**src/rtl/lf_pkg.sv**
```systemverilog
`default_nettype none
// -----------------------------------------------------------------------------
// lf_pkg : shared state/direction types, voice command codes, error width helper
// Revision: 1.0
// -----------------------------------------------------------------------------
package lf_pkg;

   typedef enum logic [1:0] {
      ST_TRACK  = 2'd0,
      ST_SEARCH = 2'd1,
      ST_HALT   = 2'd2,
      ST_MANUAL = 2'd3
   } lf_state_e;

   typedef enum logic [1:0] {
      DIR_OFF = 2'd0,
      DIR_FWD = 2'd1,
      DIR_REV = 2'd2
   } motor_dir_e;

   localparam logic [2:0] CMD_AUTO  = 3'b000;
   localparam logic [2:0] CMD_FWD   = 3'b001;
   localparam logic [2:0] CMD_RIGHT = 3'b010;
   localparam logic [2:0] CMD_LEFT  = 3'b011;
   localparam logic [2:0] CMD_STOP  = 3'b100;
   localparam logic [2:0] CMD_REV   = 3'b101;

   function automatic int err_width(input int n);
      return $clog2(n * n) + 1;
   endfunction

endpackage
`default_nettype wire

```
**src/rtl/lf_pwm_gen.sv**
```systemverilog
`default_nettype none
// -----------------------------------------------------------------------------
// lf_pwm_gen : free-running PWM with double-buffered duty/direction per motor
// Revision: 1.0
// -----------------------------------------------------------------------------
module lf_pwm_gen
   import lf_pkg::*;
#(
   parameter int PWM_WIDTH = 8
) (
   input  logic                 clk,
   input  logic                 rst,
   input  logic                 force_off_i,
   input  logic [PWM_WIDTH-1:0] duty_l_i,
   input  logic [PWM_WIDTH-1:0] duty_r_i,
   input  logic [1:0]           dir_l_i,
   input  logic [1:0]           dir_r_i,
   output logic                 m1a_o,
   output logic                 m1b_o,
   output logic                 m2a_o,
   output logic                 m2b_o
);

   localparam logic [PWM_WIDTH-1:0] CNT_MAX = '1;

   logic [PWM_WIDTH-1:0] cnt_d, cnt_q;
   logic [PWM_WIDTH-1:0] duty_l_d, duty_l_q, duty_r_d, duty_r_q;
   logic [1:0]           dir_l_d, dir_l_q, dir_r_d, dir_r_q;
   logic                 m1a_d, m1b_d, m2a_d, m2b_d;
   logic                 m1a_q, m1b_q, m2a_q, m2b_q;

   // Pins are computed from next-cycle counter/buffer values so the registered
   // pin lines up exactly with the registered counter.
   always_comb begin
      cnt_d    = cnt_q + 1'b1;
      duty_l_d = duty_l_q;
      duty_r_d = duty_r_q;
      dir_l_d  = dir_l_q;
      dir_r_d  = dir_r_q;
      if (force_off_i) begin
         duty_l_d = '0;
         duty_r_d = '0;
         dir_l_d  = DIR_OFF;
         dir_r_d  = DIR_OFF;
      end else if (cnt_q == CNT_MAX) begin
         duty_l_d = duty_l_i;
         duty_r_d = duty_r_i;
         dir_l_d  = dir_l_i;
         dir_r_d  = dir_r_i;
      end
      m1a_d = (dir_l_d == DIR_FWD) && (cnt_d < duty_l_d);
      m1b_d = (dir_l_d == DIR_REV) && (cnt_d < duty_l_d);
      m2a_d = (dir_r_d == DIR_FWD) && (cnt_d < duty_r_d);
      m2b_d = (dir_r_d == DIR_REV) && (cnt_d < duty_r_d);
   end

   always_ff @(posedge clk) begin
      if (rst) begin
         cnt_q    <= '0;
         duty_l_q <= '0;
         duty_r_q <= '0;
         dir_l_q  <= DIR_OFF;
         dir_r_q  <= DIR_OFF;
         m1a_q    <= 1'b0;
         m1b_q    <= 1'b0;
         m2a_q    <= 1'b0;
         m2b_q    <= 1'b0;
      end else begin
         cnt_q    <= cnt_d;
         duty_l_q <= duty_l_d;
         duty_r_q <= duty_r_d;
         dir_l_q  <= dir_l_d;
         dir_r_q  <= dir_r_d;
         m1a_q    <= m1a_d;
         m1b_q    <= m1b_d;
         m2a_q    <= m2a_d;
         m2b_q    <= m2b_d;
      end
   end

   assign m1a_o = m1a_q;
   assign m1b_o = m1b_q;
   assign m2a_o = m2a_q;
   assign m2b_o = m2b_q;

endmodule
`default_nettype wire

```
**src/rtl/line_follower_pwm_ctrl.sv**
```systemverilog
`default_nettype none
// -----------------------------------------------------------------------------
// line_follower_pwm_ctrl : N-sensor weighted steering, search/halt FSM, voice override
// Revision: 1.0
// -----------------------------------------------------------------------------
module line_follower_pwm_ctrl
   import lf_pkg::*;
#(
   parameter int NUM_SENSORS        = 5,
   parameter int PWM_WIDTH          = 8,
   parameter int STEER_STEP         = 40,
   parameter int CMD_HOLD_CYCLES    = 1000,
   parameter int LOST_SEARCH_CYCLES = 2000
) (
   input  logic                   clk,
   input  logic                   rst,
   input  logic [NUM_SENSORS-1:0] sensors_i,
   input  logic [2:0]             cmd_i,
   input  logic                   cmd_valid_i,
   input  logic [PWM_WIDTH-1:0]   speed_base_i,
   output logic                   m1a_o,
   output logic                   m1b_o,
   output logic                   m2a_o,
   output logic                   m2b_o,
   output logic [1:0]             state_o
);

   localparam int ERR_W  = err_width(NUM_SENSORS);
   localparam int HALF   = (NUM_SENSORS - 1) / 2;
   localparam int HOLD_W = $clog2(CMD_HOLD_CYCLES + 1);
   localparam int SRCH_W = $clog2(LOST_SEARCH_CYCLES + 1);

   lf_state_e              state_d, state_q;
   logic [NUM_SENSORS-1:0] sensors_q;
   logic [HOLD_W-1:0]      hold_cnt_d, hold_cnt_q;
   logic [SRCH_W-1:0]      search_cnt_d, search_cnt_q;
   logic [2:0]             manual_cmd_d, manual_cmd_q;
   logic                   last_right_d, last_right_q;

   logic signed [ERR_W-1:0] err;
   logic [ERR_W-1:0]        abs_err;
   logic [31:0]             steer;
   logic [PWM_WIDTH-1:0]    inner_duty;
   logic                    any_active;
   logic                    is_move;
   logic [PWM_WIDTH-1:0]    duty_l, duty_r;
   logic [1:0]              dir_l, dir_r;

   always_comb begin
      err = '0;
      for (int i = 0; i < NUM_SENSORS; i++) begin
         if (sensors_q[i]) err = err + ERR_W'(i - HALF);
      end
   end

   assign abs_err    = err[ERR_W-1] ? (~err + 1'b1) : err;
   assign steer      = 32'(abs_err) * 32'(STEER_STEP);
   assign inner_duty = (steer >= 32'(speed_base_i)) ? '0 : speed_base_i - PWM_WIDTH'(steer);
   assign any_active = |sensors_q;
   assign is_move    = cmd_valid_i && ((cmd_i == CMD_FWD) || (cmd_i == CMD_RIGHT) ||
                                       (cmd_i == CMD_LEFT) || (cmd_i == CMD_REV));

   always_ff @(posedge clk) begin
      if (rst) state_q <= ST_HALT;
      else     state_q <= state_d;
   end

   // A valid command overrides sensor- and timeout-driven transitions.
   always_comb begin
      state_d = state_q;
      case (state_q)
         ST_TRACK:  if (!any_active) state_d = ST_SEARCH;
         ST_SEARCH: begin
            if (any_active) state_d = ST_TRACK;
            else if (search_cnt_q == SRCH_W'(LOST_SEARCH_CYCLES - 1)) state_d = ST_HALT;
         end
         ST_MANUAL: if (hold_cnt_q == HOLD_W'(CMD_HOLD_CYCLES - 1)) state_d = ST_TRACK;
         default:   state_d = ST_HALT;
      endcase
      if (cmd_valid_i) begin
         if (cmd_i == CMD_AUTO)      state_d = ST_TRACK;
         else if (cmd_i == CMD_STOP) state_d = ST_HALT;
         else if (is_move)           state_d = ST_MANUAL;
      end
   end

   always_comb begin
      duty_l = '0;
      duty_r = '0;
      dir_l  = DIR_OFF;
      dir_r  = DIR_OFF;
      case (state_q)
         ST_TRACK: begin
            dir_l  = DIR_FWD;
            dir_r  = DIR_FWD;
            duty_l = speed_base_i;
            duty_r = speed_base_i;
            if (err[ERR_W-1])      duty_l = inner_duty;
            else if (err != '0)    duty_r = inner_duty;
         end
         ST_SEARCH: begin
            duty_l = speed_base_i;
            duty_r = speed_base_i;
            dir_l  = last_right_q ? DIR_FWD : DIR_REV;
            dir_r  = last_right_q ? DIR_REV : DIR_FWD;
         end
         ST_MANUAL: begin
            case (manual_cmd_q)
               CMD_FWD: begin
                  dir_l = DIR_FWD; dir_r = DIR_FWD;
                  duty_l = speed_base_i; duty_r = speed_base_i;
               end
               CMD_RIGHT: begin
                  dir_l = DIR_FWD; duty_l = speed_base_i;
               end
               CMD_LEFT: begin
                  dir_r = DIR_FWD; duty_r = speed_base_i;
               end
               CMD_REV: begin
                  dir_l = DIR_REV; dir_r = DIR_REV;
                  duty_l = speed_base_i; duty_r = speed_base_i;
               end
               default: ;
            endcase
         end
         default: ;
      endcase
   end

   always_comb begin
      search_cnt_d = ((state_q == ST_SEARCH) && (state_d == ST_SEARCH)) ? search_cnt_q + 1'b1 : '0;
      if (is_move)
         hold_cnt_d = '0;
      else if ((state_q == ST_MANUAL) && (state_d == ST_MANUAL))
         hold_cnt_d = hold_cnt_q + 1'b1;
      else
         hold_cnt_d = '0;
      manual_cmd_d = is_move ? cmd_i : manual_cmd_q;
      last_right_d = last_right_q;
      if ((state_q == ST_TRACK) && (err != '0)) last_right_d = ~err[ERR_W-1];
   end

   always_ff @(posedge clk) begin
      if (rst) begin
         sensors_q    <= '0;
         hold_cnt_q   <= '0;
         search_cnt_q <= '0;
         manual_cmd_q <= CMD_FWD;
         last_right_q <= 1'b1;
      end else begin
         sensors_q    <= sensors_i;
         hold_cnt_q   <= hold_cnt_d;
         search_cnt_q <= search_cnt_d;
         manual_cmd_q <= manual_cmd_d;
         last_right_q <= last_right_d;
      end
   end

   lf_pwm_gen #(
      .PWM_WIDTH (PWM_WIDTH)
   ) u_pwm (
      .clk         (clk),
      .rst         (rst),
      .force_off_i (state_d == ST_HALT),
      .duty_l_i    (duty_l),
      .duty_r_i    (duty_r),
      .dir_l_i     (dir_l),
      .dir_r_i     (dir_r),
      .m1a_o       (m1a_o),
      .m1b_o       (m1b_o),
      .m2a_o       (m2a_o),
      .m2b_o       (m2b_o)
   );

   assign state_o = state_q;

endmodule
`default_nettype wire

```
**config.mk**
```make
export PLATFORM = ihp-sg13g2
export DESIGN_NAME = line_follower_pwm_ctrl
export DESIGN_NICKNAME = d
export VERILOG_FILES = /design/src/rtl/lf_pkg.sv /design/src/rtl/lf_pwm_gen.sv /design/src/rtl/line_follower_pwm_ctrl.sv
export SDC_FILE = /design/constraint.sdc
export NUM_CORES = 1
export LEC_CHECK = 0
export ABC_AREA = 1
export BUFFER_PORTS_ARGS = -buffer_cell sg13g2_buf_4
export CAP_MARGIN = 10
export CORE_AREA = 25 25 178 105
export DETAILED_ROUTE_END_ITERATION = 8
export DIE_AREA = 0 0 203 130
export PLACE_DENSITY = 0.78
export SLEW_MARGIN = 20
export SYNTH_ARGS = -nofsm -noshare
export SYNTH_HDL_FRONTEND = slang
export SYNTH_SLANG_ARGS = --single-unit
```
**constraint.sdc**
```tcl
create_clock -name clk -period 1.74 [get_ports clk]
set_input_delay 0.087 -clock clk [delete_from_list [all_inputs] [get_ports clk]]
set_output_delay 0.087 -clock clk [all_outputs]
set_load 0.02 [all_outputs]
```
---- After elaboration in Yosys (flattened, before gate mapping) ----
Index checks and enable logic that the tools add are counted.
operators by class
  reduce and logical (&&, ||, !) cells .... 21
  multiplexer cells ....................... 36
  equal/unequal tests ..................... 21
  bitwise gates (word level) .............. 4
  order comparisons ....................... 3
  multiply operators ...................... 1
  add/subtract/negate cells ............... 8
operator list
  cell                                               number
  two-way mux 8 bit                                  10
  one-hot mux 8 bit (3 select lines)                 2
  two-way mux 6 bit                                  5
  two-way mux 2 bit                                  14
  one-hot mux 2 bit (3 select lines)                 3
  less-than comparator 8 bit                         2
  adder 6 x 1 -> 6 bit (second input constant)       2
  == test 3 x 2 -> 1 bit (second input constant)     4
  greater-or-equal comparator 12 x 8 -> 1 bit        1
  adder 11 x 1 -> 11 bit (second input constant)     1
  == test 11 bit (second input constant)             1
  adder 10 x 1 -> 10 bit (second input constant)     1
  == test 10 bit (second input constant)             1
  == test 2 bit (second input constant)              5
  == test 3 bit (second input constant)              3
  multiplier 6 x 3 -> 9 bit (second input constant)  1
  OR reduction 3 bit                                 3
  adder 8 x 1 -> 8 bit (second input constant)       1
  == test 2 x 1 -> 1 bit (second input constant)     4
  == test 8 bit (second input constant)              1
  logical AND 1 bit                                  8
  one-hot mux 2 bit (2 select lines)                 2
  subtractor 8 bit                                   1
  adder 6 x 2 -> 6 bit (second input constant)       1
  other kinds (10)                                   17
word-level totals
  register bits ........................... 64
  bits of input ports ..................... 19
  word-level logic and storage cells ...... 109
  output and inout bits ................... 6

---- Depth between registers and ports, before layout ----
Gate-level depths: netlist of run 1.
  depth in word-level cells ............... 20
  gate-level depth with buffers ........... 22

---- Hierarchy ----
A second synthesis of run 1 with hierarchy kept.
unflattened totals
  cells, all modules ...................... 546
  area total of the unflattened synthesis .. 7168.1 sq um
modules (own cells, without submodules)
  module                  cells an instance  area an instance (sq um)  times used
  line_follower_pwm_ctrl  330                4042.1                    1
  lf_pwm_gen              216                3126.1                    1

---- Least setup slack after synthesis of run 1 ----
OpenSTA, ideal clock, no wires.
  kind .................................... reg-to-reg
  from .................................... register state_q[1] (netlist: state_o[1])
  to ...................................... register u_pwm.m2b_q (netlist: u_pwm.m2b_o)
  data required time ...................... 1623 ps
  stages on the path, launching flop included .. 20
  buffers on the path ..................... 2
  setup slack ............................. 117 ps
  arrival time ............................ 1506 ps
  period minus slack after synthesis ...... 1623 ps
  cells stage by stage .................... dfrbpq_1 -> nand2b_1 -> buf_1 -> nor3_1 -> a21oi_1 -> a21oi_1 -> inv_2 -> nor2_2 -> buf_4 -> a21oi_2 -> o21ai_1 -> nor2_1 -> nor2_2 -> nand2_2 -> nand2_2 -> nand2_2 -> nand2_2 -> nand2_2 -> nand2_2 -> nor2_2
on the way
  longest elaborated chain between the ends .. 11
  elaborated cells between the ends (all ways) .. 22
  classes of those cells .................. order compare (1); eq/ne (4); mux (15); reduce/logical (2)
ends and longest elaborated chain
  what                                                         line                           source
  start, declared                                              line_follower_pwm_ctrl.sv:33   lf_state_e state_d, state_q;
  start signal, assigned                                       line_follower_pwm_ctrl.sv:65   else state_q <= state_d;
  two-way mux 2 bit                                            line_follower_pwm_ctrl.sv:75   else if (search_cnt_q == SRCH_W'(LOST_SEARCH_CYCLES - 1)) state_d = ST_HALT;
  two-way mux 2 bit                                            line_follower_pwm_ctrl.sv:74   if (any_active) state_d = ST_TRACK;
  one-hot mux 2 bit (3 select lines)                           line_follower_pwm_ctrl.sv:71   case (state_q)
  two-way mux 2 bit                                            line_follower_pwm_ctrl.sv:83   else if (is_move) state_d = ST_MANUAL;
  two-way mux 2 bit                                            line_follower_pwm_ctrl.sv:82   else if (cmd_i == CMD_STOP) state_d = ST_HALT;
  two-way mux 2 bit                                            line_follower_pwm_ctrl.sv:81   if (cmd_i == CMD_AUTO) state_d = ST_TRACK;
  two-way mux 2 bit                                            line_follower_pwm_ctrl.sv:80   if (cmd_valid_i) begin
  == test 2 bit                                                line_follower_pwm_ctrl.sv:164  .force_off_i (state_d == ST_HALT),
  two-way mux 8 bit or two-way mux 2 bit (tied branches)       lf_pwm_gen.sv:40               if (force_off_i) begin
  less-than comparator 8 bit or == test 2 bit (tied branches)  lf_pwm_gen.sv:54               m2b_d = (dir_r_d == DIR_REV) && (cnt_d < duty_r_d);
  logical AND 1 bit *                                          lf_pwm_gen.sv:54
  end signal, assigned                                         lf_pwm_gen.sv:77               m2b_q <= m2b_d;
  end, declared                                                lf_pwm_gen.sv:30               logic m1a_q, m1b_q, m2a_q, m2b_q;
Mark *: on every way between the ends. The rest lies on a longest branch, timed or not.
A chain may end at the register's enable or synchronous reset.

---- Worst setup path in the final report of run 1 ----
  from .................................... register sensors_q[3]
  to ...................................... register u_pwm.m2b_q (netlist: u_pwm.m2b_o)
on the way
  longest elaborated chain between the ends .. 16
  elaborated cells between the ends (all ways) .. 29
  classes of those cells .................. add/sub (3); mul (1); order compare (2); eq/ne (2); mux (17); bitwise (1); reduce/logical (3)
ends and longest elaborated chain
  what                                                                             line                           source
  start, declared                                                                  line_follower_pwm_ctrl.sv:34   logic [NUM_SENSORS-1:0] sensors_q;
  start signal, assigned                                                           line_follower_pwm_ctrl.sv:151  sensors_q <= sensors_i;
  two-way mux 6 bit                                                                line_follower_pwm_ctrl.sv:52   if (sensors_q[i]) err = err + ERR_W'(i - HALF);
  adder 6 x 3 -> 6 bit                                                             line_follower_pwm_ctrl.sv:52
  two-way mux 6 bit                                                                line_follower_pwm_ctrl.sv:52
  NOT 6 bit                                                                        line_follower_pwm_ctrl.sv:56   assign abs_err = err[ERR_W-1] ? (~err + 1'b1) : err;
  adder 6 x 1 -> 6 bit                                                             line_follower_pwm_ctrl.sv:56
  two-way mux 6 bit                                                                line_follower_pwm_ctrl.sv:56
  multiplier 6 x 3 -> 9 bit                                                        line_follower_pwm_ctrl.sv:57   assign steer = 32'(abs_err) * 32'(STEER_STEP);
  greater-or-equal comparator 12 x 8 -> 1 bit or subtractor 8 bit (tied branches)  line_follower_pwm_ctrl.sv:58   assign inner_duty = (steer >= 32'(speed_base_i)) ? '0 : speed_base_i - PWM_WIDTH'(steer);
  two-way mux 8 bit                                                                line_follower_pwm_ctrl.sv:58
  two-way mux 8 bit                                                                line_follower_pwm_ctrl.sv:99   else if (err != '0) duty_r = inner_duty;
  two-way mux 8 bit                                                                line_follower_pwm_ctrl.sv:98   if (err[ERR_W-1]) duty_l = inner_duty;
  one-hot mux 8 bit (3 select lines)                                               line_follower_pwm_ctrl.sv:92   case (state_q)
  two-way mux 8 bit                                                                lf_pwm_gen.sv:45               end else if (cnt_q == CNT_MAX) begin
  two-way mux 8 bit                                                                lf_pwm_gen.sv:40
  less-than comparator 8 bit                                                       lf_pwm_gen.sv:54
  logical AND 1 bit *                                                              lf_pwm_gen.sv:54
Marked as above.

==> results of run 1 <==
[worst min-delay path, delay by kind of cell]
kind / cells / cell delay, ps
AO/OA/AOI/OAI: 2 / 130
buffers and inverters: 1 / 60
[kinds of logic after synthesis]
logic type,Yosys count,share of synthesized area [%]
buffers and inverters,78,7.425
AO/OA/AOI/OAI,84,12.14
flip-flops,64,44.55
other,1,0.1031
AND/OR/NAND/NOR,276,33.51
XOR/XNOR,11,2.269
[synthesized netlist by cell type, types with 2 or more instances]
master and instances:
nor2_1 78, nand2_1 74, dfrbpq_1 64, inv_1 61
a21oi_1 37, nand2_2 30, o21ai_1 27, nand3_1 25
nor3_1 18, nand2b_1 11, nor2b_1 9, a21oi_2 8
xnor2_1 8, and2_1 7, and3_1 7, nor2_2 7
a221oi_1 6, inv_2 6, buf_1 5, a21o_1 3
a22oi_1 3, buf_8 3, nor2b_2 3, xor2_1 3
buf_4 2, nand3b_1 2
[routing by layer]
layer | vias up | global-route usage (%) | part of all wire (%)
Metal1 | 2019 | - | -
Metal2 | 1648 | 17.72 | 54
Metal3 | 113 | 11.44 | 41
Metal4 | 2 | 0.06558 | 4.5
Metal5 | - | 0 | 0.069
[how the worst max path moves through the flow]
stage | startpoint | endpoint | slack [ps] | depth (start not counted)
floorplan | state_o[1] | u_pwm.m2b_o | 120 | 19
CTS | u_pwm.cnt_q[0] | u_pwm.m2b_o | 0.5 | 18
detailed placement | u_pwm.cnt_q[2] | u_pwm.m1b_o | -80 | 18
global placement | u_pwm.cnt_q[2] | u_pwm.m2b_o | -30 | 19
global route | hold_cnt_q[0] | u_pwm.m1a_o | -180 | 21
finish | sensors_q[3] | u_pwm.m2b_o | -20 | 20
[final cells by class]
| type | count | area (µm²) |
|---|---|---|
| clock buffers | 17 | 749.3 |
| fillers | 447 | 1901 |
| inverters | 68 | 402.8 |
| multi-input cells | 371 | 3563 |
| flip-flops and latches | 64 | 3146 |
| tie cells | 64 | 464.5 |
| repair buffers | 123 | 1276 |
[where the power goes]
part	internal [mW]	switching, mW	total [mW]
Sequential	2.01	0.00971	2.02
Clock	1.37	0.517	1.89
Combinational	0.126	0.179	0.305
Total	3.51	0.706	4.21
[stage by stage]
| stage | utilization (%) | cell area (µm²) | setup TNS (ps) | hold WS [ps] | setup slack [ps] |
|---|---|---|---|---|---|
| floorplan | - | 7495 | 0 | 177.1 | 117.1 |
| global placement | 70.24 | 8080 | -108.3 | 241.4 | -31.66 |
| detailed placement | 70.24 | 8080 | -261.4 | 243.9 | -78.09 |
| CTS | 79.29 | 9121 | 0 | 3.682 | 0.5032 |
| global route | 83.47 | 9602 | -894.4 | 34.34 | -181.8 |
| finish | 83.47 | 9602 | -65.74 | 21.92 | -23.93 |
[cells in the final DEF (no fill, tap or decap), types with 2 or more instances in the layout]
cell	instances
buf_1	78
nor2_1	66
tiehi	64
nand2_1	58
dfrbpq_1	58
inv_1	56
nand2_2	46
a21oi_1	27
o21ai_1	27
buf_4	26
nand3_1	25
nor2_2	19
a21oi_2	18
buf_16	17
nor3_1	15
nand2b_1	10
inv_2	9
xnor2_1	8
nor2b_1	8
and3_1	7
buf_8	7
buf_2	7
a221oi_1	6
and2_1	6
dfrbpq_2	6
dlygate4sd3_1	5
nor3_2	4
nor2b_2	4
inv_4	3
xor2_1	3
a22oi_1	3
nand3b_1	2
a21o_1	2
nand2b_2	2
[sequential cells by signal, summed over array words and instances, names as in the netlist, 2 cells and up]
name and cells:
hold_cnt_q 10, u_pwm.duty_l_q 8, search_cnt_q 11, u_pwm.cnt_q 8
sensors_q 5, state_o 2, u_pwm.dir_r_q 2, u_pwm.dir_l_q 2
manual_cmd_q 3, u_pwm.duty_r_q 8
[what timing repair did]
item / CTS / global route
pin swaps: 12 / 43
hold buffers: 5 / 0
endpoints found under the setup margin: 4 / 7
setup buffers: 21 / 30
gates resized for setup: 13 / 58
hold endpoints to repair: 5 / 0
==> out/summary.txt, run 1 <==
Seq cells post-synth -> 64
Root Buffer Master -> buf_8
GPL Wtd Cong -> 0.4639
First-pass GRT wire length -> 22.23 mm
Final hold vios -> 0
Syn avg cell area -> 13.69 µm²
Setup WS post-layout -> -23.93 ps
Pin count of the biggest net entering global routing -> 17
Mapped cell area -> 7038 µm²
Wire length on Metal3 -> 6.040 mm
Reg clk slew, reported paths -> 30 ps
Dpl cells -> 636
Unrepaired setup endpoints after global routing -> true
Area added between synthesis and finish -> 36.43%
Final Critical Period -> 1764 ps
Max-cap viol count -> 0
Num CTS Buffers -> 17
Clk_skew -> 5.044 ps
Post-synth cell types -> 33
CTS tree -> built
Vias in the first global route -> 3723
Die width -> 203 µm
Num tapcells -> 0
Max incr delay on CP -> 210 ps
Setup violators final -> 4
Reg-to-reg endpoint -> u_pwm.m2b_o
Cell mode on critical path -> nand2_2
Initial Util -> 61.18%
Seq/Total Area, Yosys -> 44.55%
Via count -> 3782
Share of cells above drive strength 1 -> 24.05%
Hold EP -> manual_cmd_q[2]
CP max-delay cell -> dfrbpq_2
Total Power -> 4.211 mW
Ports -> 25
Hold Crit Depth -> 3
Worst Max-Slew Pin Slew -> 300.1 ps
# rows -> 20
Pwr dens -> 438.6 nW/µm²
Worst Path Arrival -> 1930 ps
Residual DRC -> 0
Fin cells -> 707
Failing checks -> fanout limit, setup timing
Post-DP HPWL -> 10.33 mm
Max-fanout violation count -> 1
Share of Yosys cell area claimed by the top area cell type -> 44.55%
Synth area leaders -> dfrbpq_1, nor2_1, nand2_1
Slew HR -> 88.03%
Metal4 wire length -> 659 µm
Worst Setup Start Kind -> register
FF-to-FF setup slack -> -20 ps
Worst path required time -> 1910 ps
DR pass1 iterations -> 4
H-tree level count -> 4
Period utilisation layout -> 101.4%
Sink Count -> 64
Worst-path fanout max -> 4
Vias per cell -> 5.349
Total gr overflow -> 0
Leakage -> 194.9 nW
Synth Flop Type -> dfrbpq_1
Top delay family on crit path -> simple AND/OR/NAND/NOR gates
Core Footprint -> 11500 µm²
Initial antenna violation count -> 0
CTS max path bufs -> 2
WP buf/inv -> 4
Worst R2R Path Depth -> 20
Hold Crit Class -> input port to register
Die area -> 26390 µm²
Total wire length -> 14.56 mm
Die Y -> 130 µm
Max Clock Freq -> 0.5669 GHz
GRT Overall Usage -> 7.138%
Critical Path, Cell by Cell -> inv_4 -> nand2_2 -> nand2_2 -> buf_1 -> inv_1 -> a21oi_2 -> inv_1 -> nor2_2 -> a21o_2 -> a21oi_2 -> a21oi_2 -> o21ai_1 -> nand2_1 -> nor2b_2 -> nand2_2 -> nand2_2 -> nand2_2 -> nand2_2 -> nand2_2 -> nor2_2
Outcome -> finished with violations
Max IR drop VDD -> 9761 µV
Worst-skew pair later-pin latency -> 290 ps
Port Buffers -> 24
Reg-to-Reg Start -> sensors_q[3]
Syn Inst Count -> 514
Hold_sp -> cmd_i[2]
# nets final -> 728
ANT cells -> 0
DR iter-0 viols -> 254
Setup crit end kind -> register
Final-report max-slew violation count -> 0
DRT Metal2 WL -> 7.846 mm
Yosys warnings -> 1
Crit path kind -> register to register
WL per Instance -> 20.59 µm
Synth area leader -> dfrbpq_1
ANT nets after route -> 0
Note: power is estimated with default switching activity, not from simulation.
==> run 2: changes to the inputs <==
Settings changed: GPL_TIMING_DRIVEN set to 0.
==> out/summary.txt, run 2 (same netlist as run 1, synthesis figures left out) <==
Outcome -> finished with violations
Failing checks -> fanout limit, setup timing
Final hold vios -> 0
Post-DP HPWL -> 10.60 mm
Worst-skew pair later-pin latency -> 290 ps
# nets final -> 773
Core Footprint -> 11500 µm²
Die Y -> 130 µm
ANT cells -> 0
Biggest register -> search_cnt_q
Final Critical Period -> 2034 ps
CTS max path bufs -> 2
DR iter-0 viols -> 517
Sink Count -> 64
Hold Crit Class -> input port to register
Wire length on Metal3 -> 7.347 mm
DRT Metal2 WL -> 9.299 mm
Leakage -> 181.1 nW
Pin count of the biggest net entering global routing -> 17
Dpl ws -> -548.6 ps
Setup crit end kind -> register
First-pass GRT wire length -> 26.00 mm
Via count -> 4482
H-tree level count -> 4
Area after DPL -> 7938 µm²
GRT Overall Usage -> 8.382%
Unrepaired setup endpoints after global routing -> true
Total gr overflow -> 0
# rows -> 20
WL per Instance -> 25.24 µm
Final-report max-slew violation count -> 0
Setup violators final -> 5
Total wire length -> 18.98 mm
Die area -> 26390 µm²
Period utilisation layout -> 116.9%
Residual DRC -> 0
Worst path required time -> 1900 ps
Num tapcells -> 0
Die width -> 203 µm
Fin cells -> 752
Dpl cells -> 614
Max Clock Freq -> 0.4917 GHz
Reg clk slew, reported paths -> 30 ps
Slew HR -> 88.76%
Share of cells above drive strength 1 -> 27.13%
Max-fanout violation count -> 1
Final core occ -> 88.64%
Initial antenna violation count -> 0
Port Buffers -> 24
FF-to-FF setup slack -> -290 ps
Max reg flops -> 11
GPL Wtd Cong -> 0.4499
Crit path kind -> register to register
Top flop regs -> search_cnt_q: 11 flops, hold_cnt_q: 10 flops
Worst Path Arrival -> 2200 ps
Root Buffer Master -> buf_8
DR pass1 iterations -> 5
Worst Max-Slew Pin Slew -> 281.8 ps
Initial Util -> 61.18%
ANT nets after route -> 0
Worst Setup Start Kind -> register
Vias per cell -> 5.960
Worst-path fanout max -> 4
Area added between synthesis and finish -> 44.88%
Most frequent cells in the layout -> buf_1, tiehi, nor2_1
Design Area, Final -> 10200 µm²
Metal4 wire length -> 2.241 mm
Clk_skew -> 5.050 ps
Commonest non-fill, non-tap cell in the layout -> buf_1
Max-cap viol count -> 0
Vias in the first global route -> 4060
Num CTS Buffers -> 17
Ports -> 25
Pwr dens -> 420.6 nW/µm²
Max IR drop VDD -> 4973 µV
CTS tree -> built
Final hold slack -> 22.35 ps
Setup WS post-layout -> -293.6 ps
[run 2: cell count changes in the layout (fill, tap and decap cells not counted), sizes merged]
| cell | delta |
|---|---|
| buf | +45 |
[run 2: metrics by stage]
| step | power, mW | TNS (ps) |
|---|---|---|
| floorplan | 2.182 | 0 |
| global placement | 2.252 | -716.7 |
| detailed placement | 2.264 | -4006 |
| CTS | 4.228 | -169.0 |
| global route | 4.380 | -2860 |
| finish | 4.289 | -1169 |
[run 2: worst max-delay path, stage by stage, from the launching register on]
cell      delay [ps]
dfrbpq_2         200
inv_2             40
nand2_2          100
nand2_2           90
nand2_2          110
nand2_2           70
nor2_1            50
nand2_1           50
nand2_2           90
nand2_2           60
nand3b_1         130
buf_1            100
o21ai_1          150
nand3_1          200
buf_1            120
a22oi_1           90
nand2_2           70
nand2_2           40
nand2_2           70
a21oi_2           70
[run 2: path summary, 6_finish.rpt]
| kind | from | to | cells past startpoint |
|---|---|---|---|
| min reg2reg | search_cnt_q[0] | search_cnt_q[0] | 1 |
| min | cmd_i[1] | manual_cmd_q[1] | 3 |
| max | sensors_q[1] | u_pwm.m1b_o | 19 |
| max reg2reg | sensors_q[1] | u_pwm.m1b_o | 19 |
[run 2: power breakdown]
| part | internal, mW | switching, mW |
|---|---|---|
| Combinational | 0.143 | 0.214 |
| Sequential | 2.01 | 0.0105 |
| Clock | 1.37 | 0.540 |
[run 2: layout make-up]
type | instances | area, µm²
Tie cell | 64 | 464.5
Timing Repair Buffer | 160 | 1620
Inverter | 68 | 431.8
Clock buffer | 17 | 749.3
Sequential cell | 64 | 3163
Buffer | 8 | 152.4
Fill cell | 330 | 1306
Multi-Input combinational cell | 371 | 3616
[run 2: what timing repair did]
| item | in CTS | in global routing |
|---|---|---|
| pin swaps | 35 | 49 |
| hold buffers | 5 | 0 |
| setup endpoints to repair | 22 | 31 |
| gates resized for setup | 62 | 65 |
| setup buffers | 103 | 40 |
| hold endpoints to repair | 5 | 0 |
[run 2: metal layers]
metal	share of wire, %	track usage [%]	up-vias
Metal2	49	21.17	2003
Metal5	0.50	0	-
Metal1	-	-	2109
Metal3	39	12.74	349
Metal4	12	0.6067	21
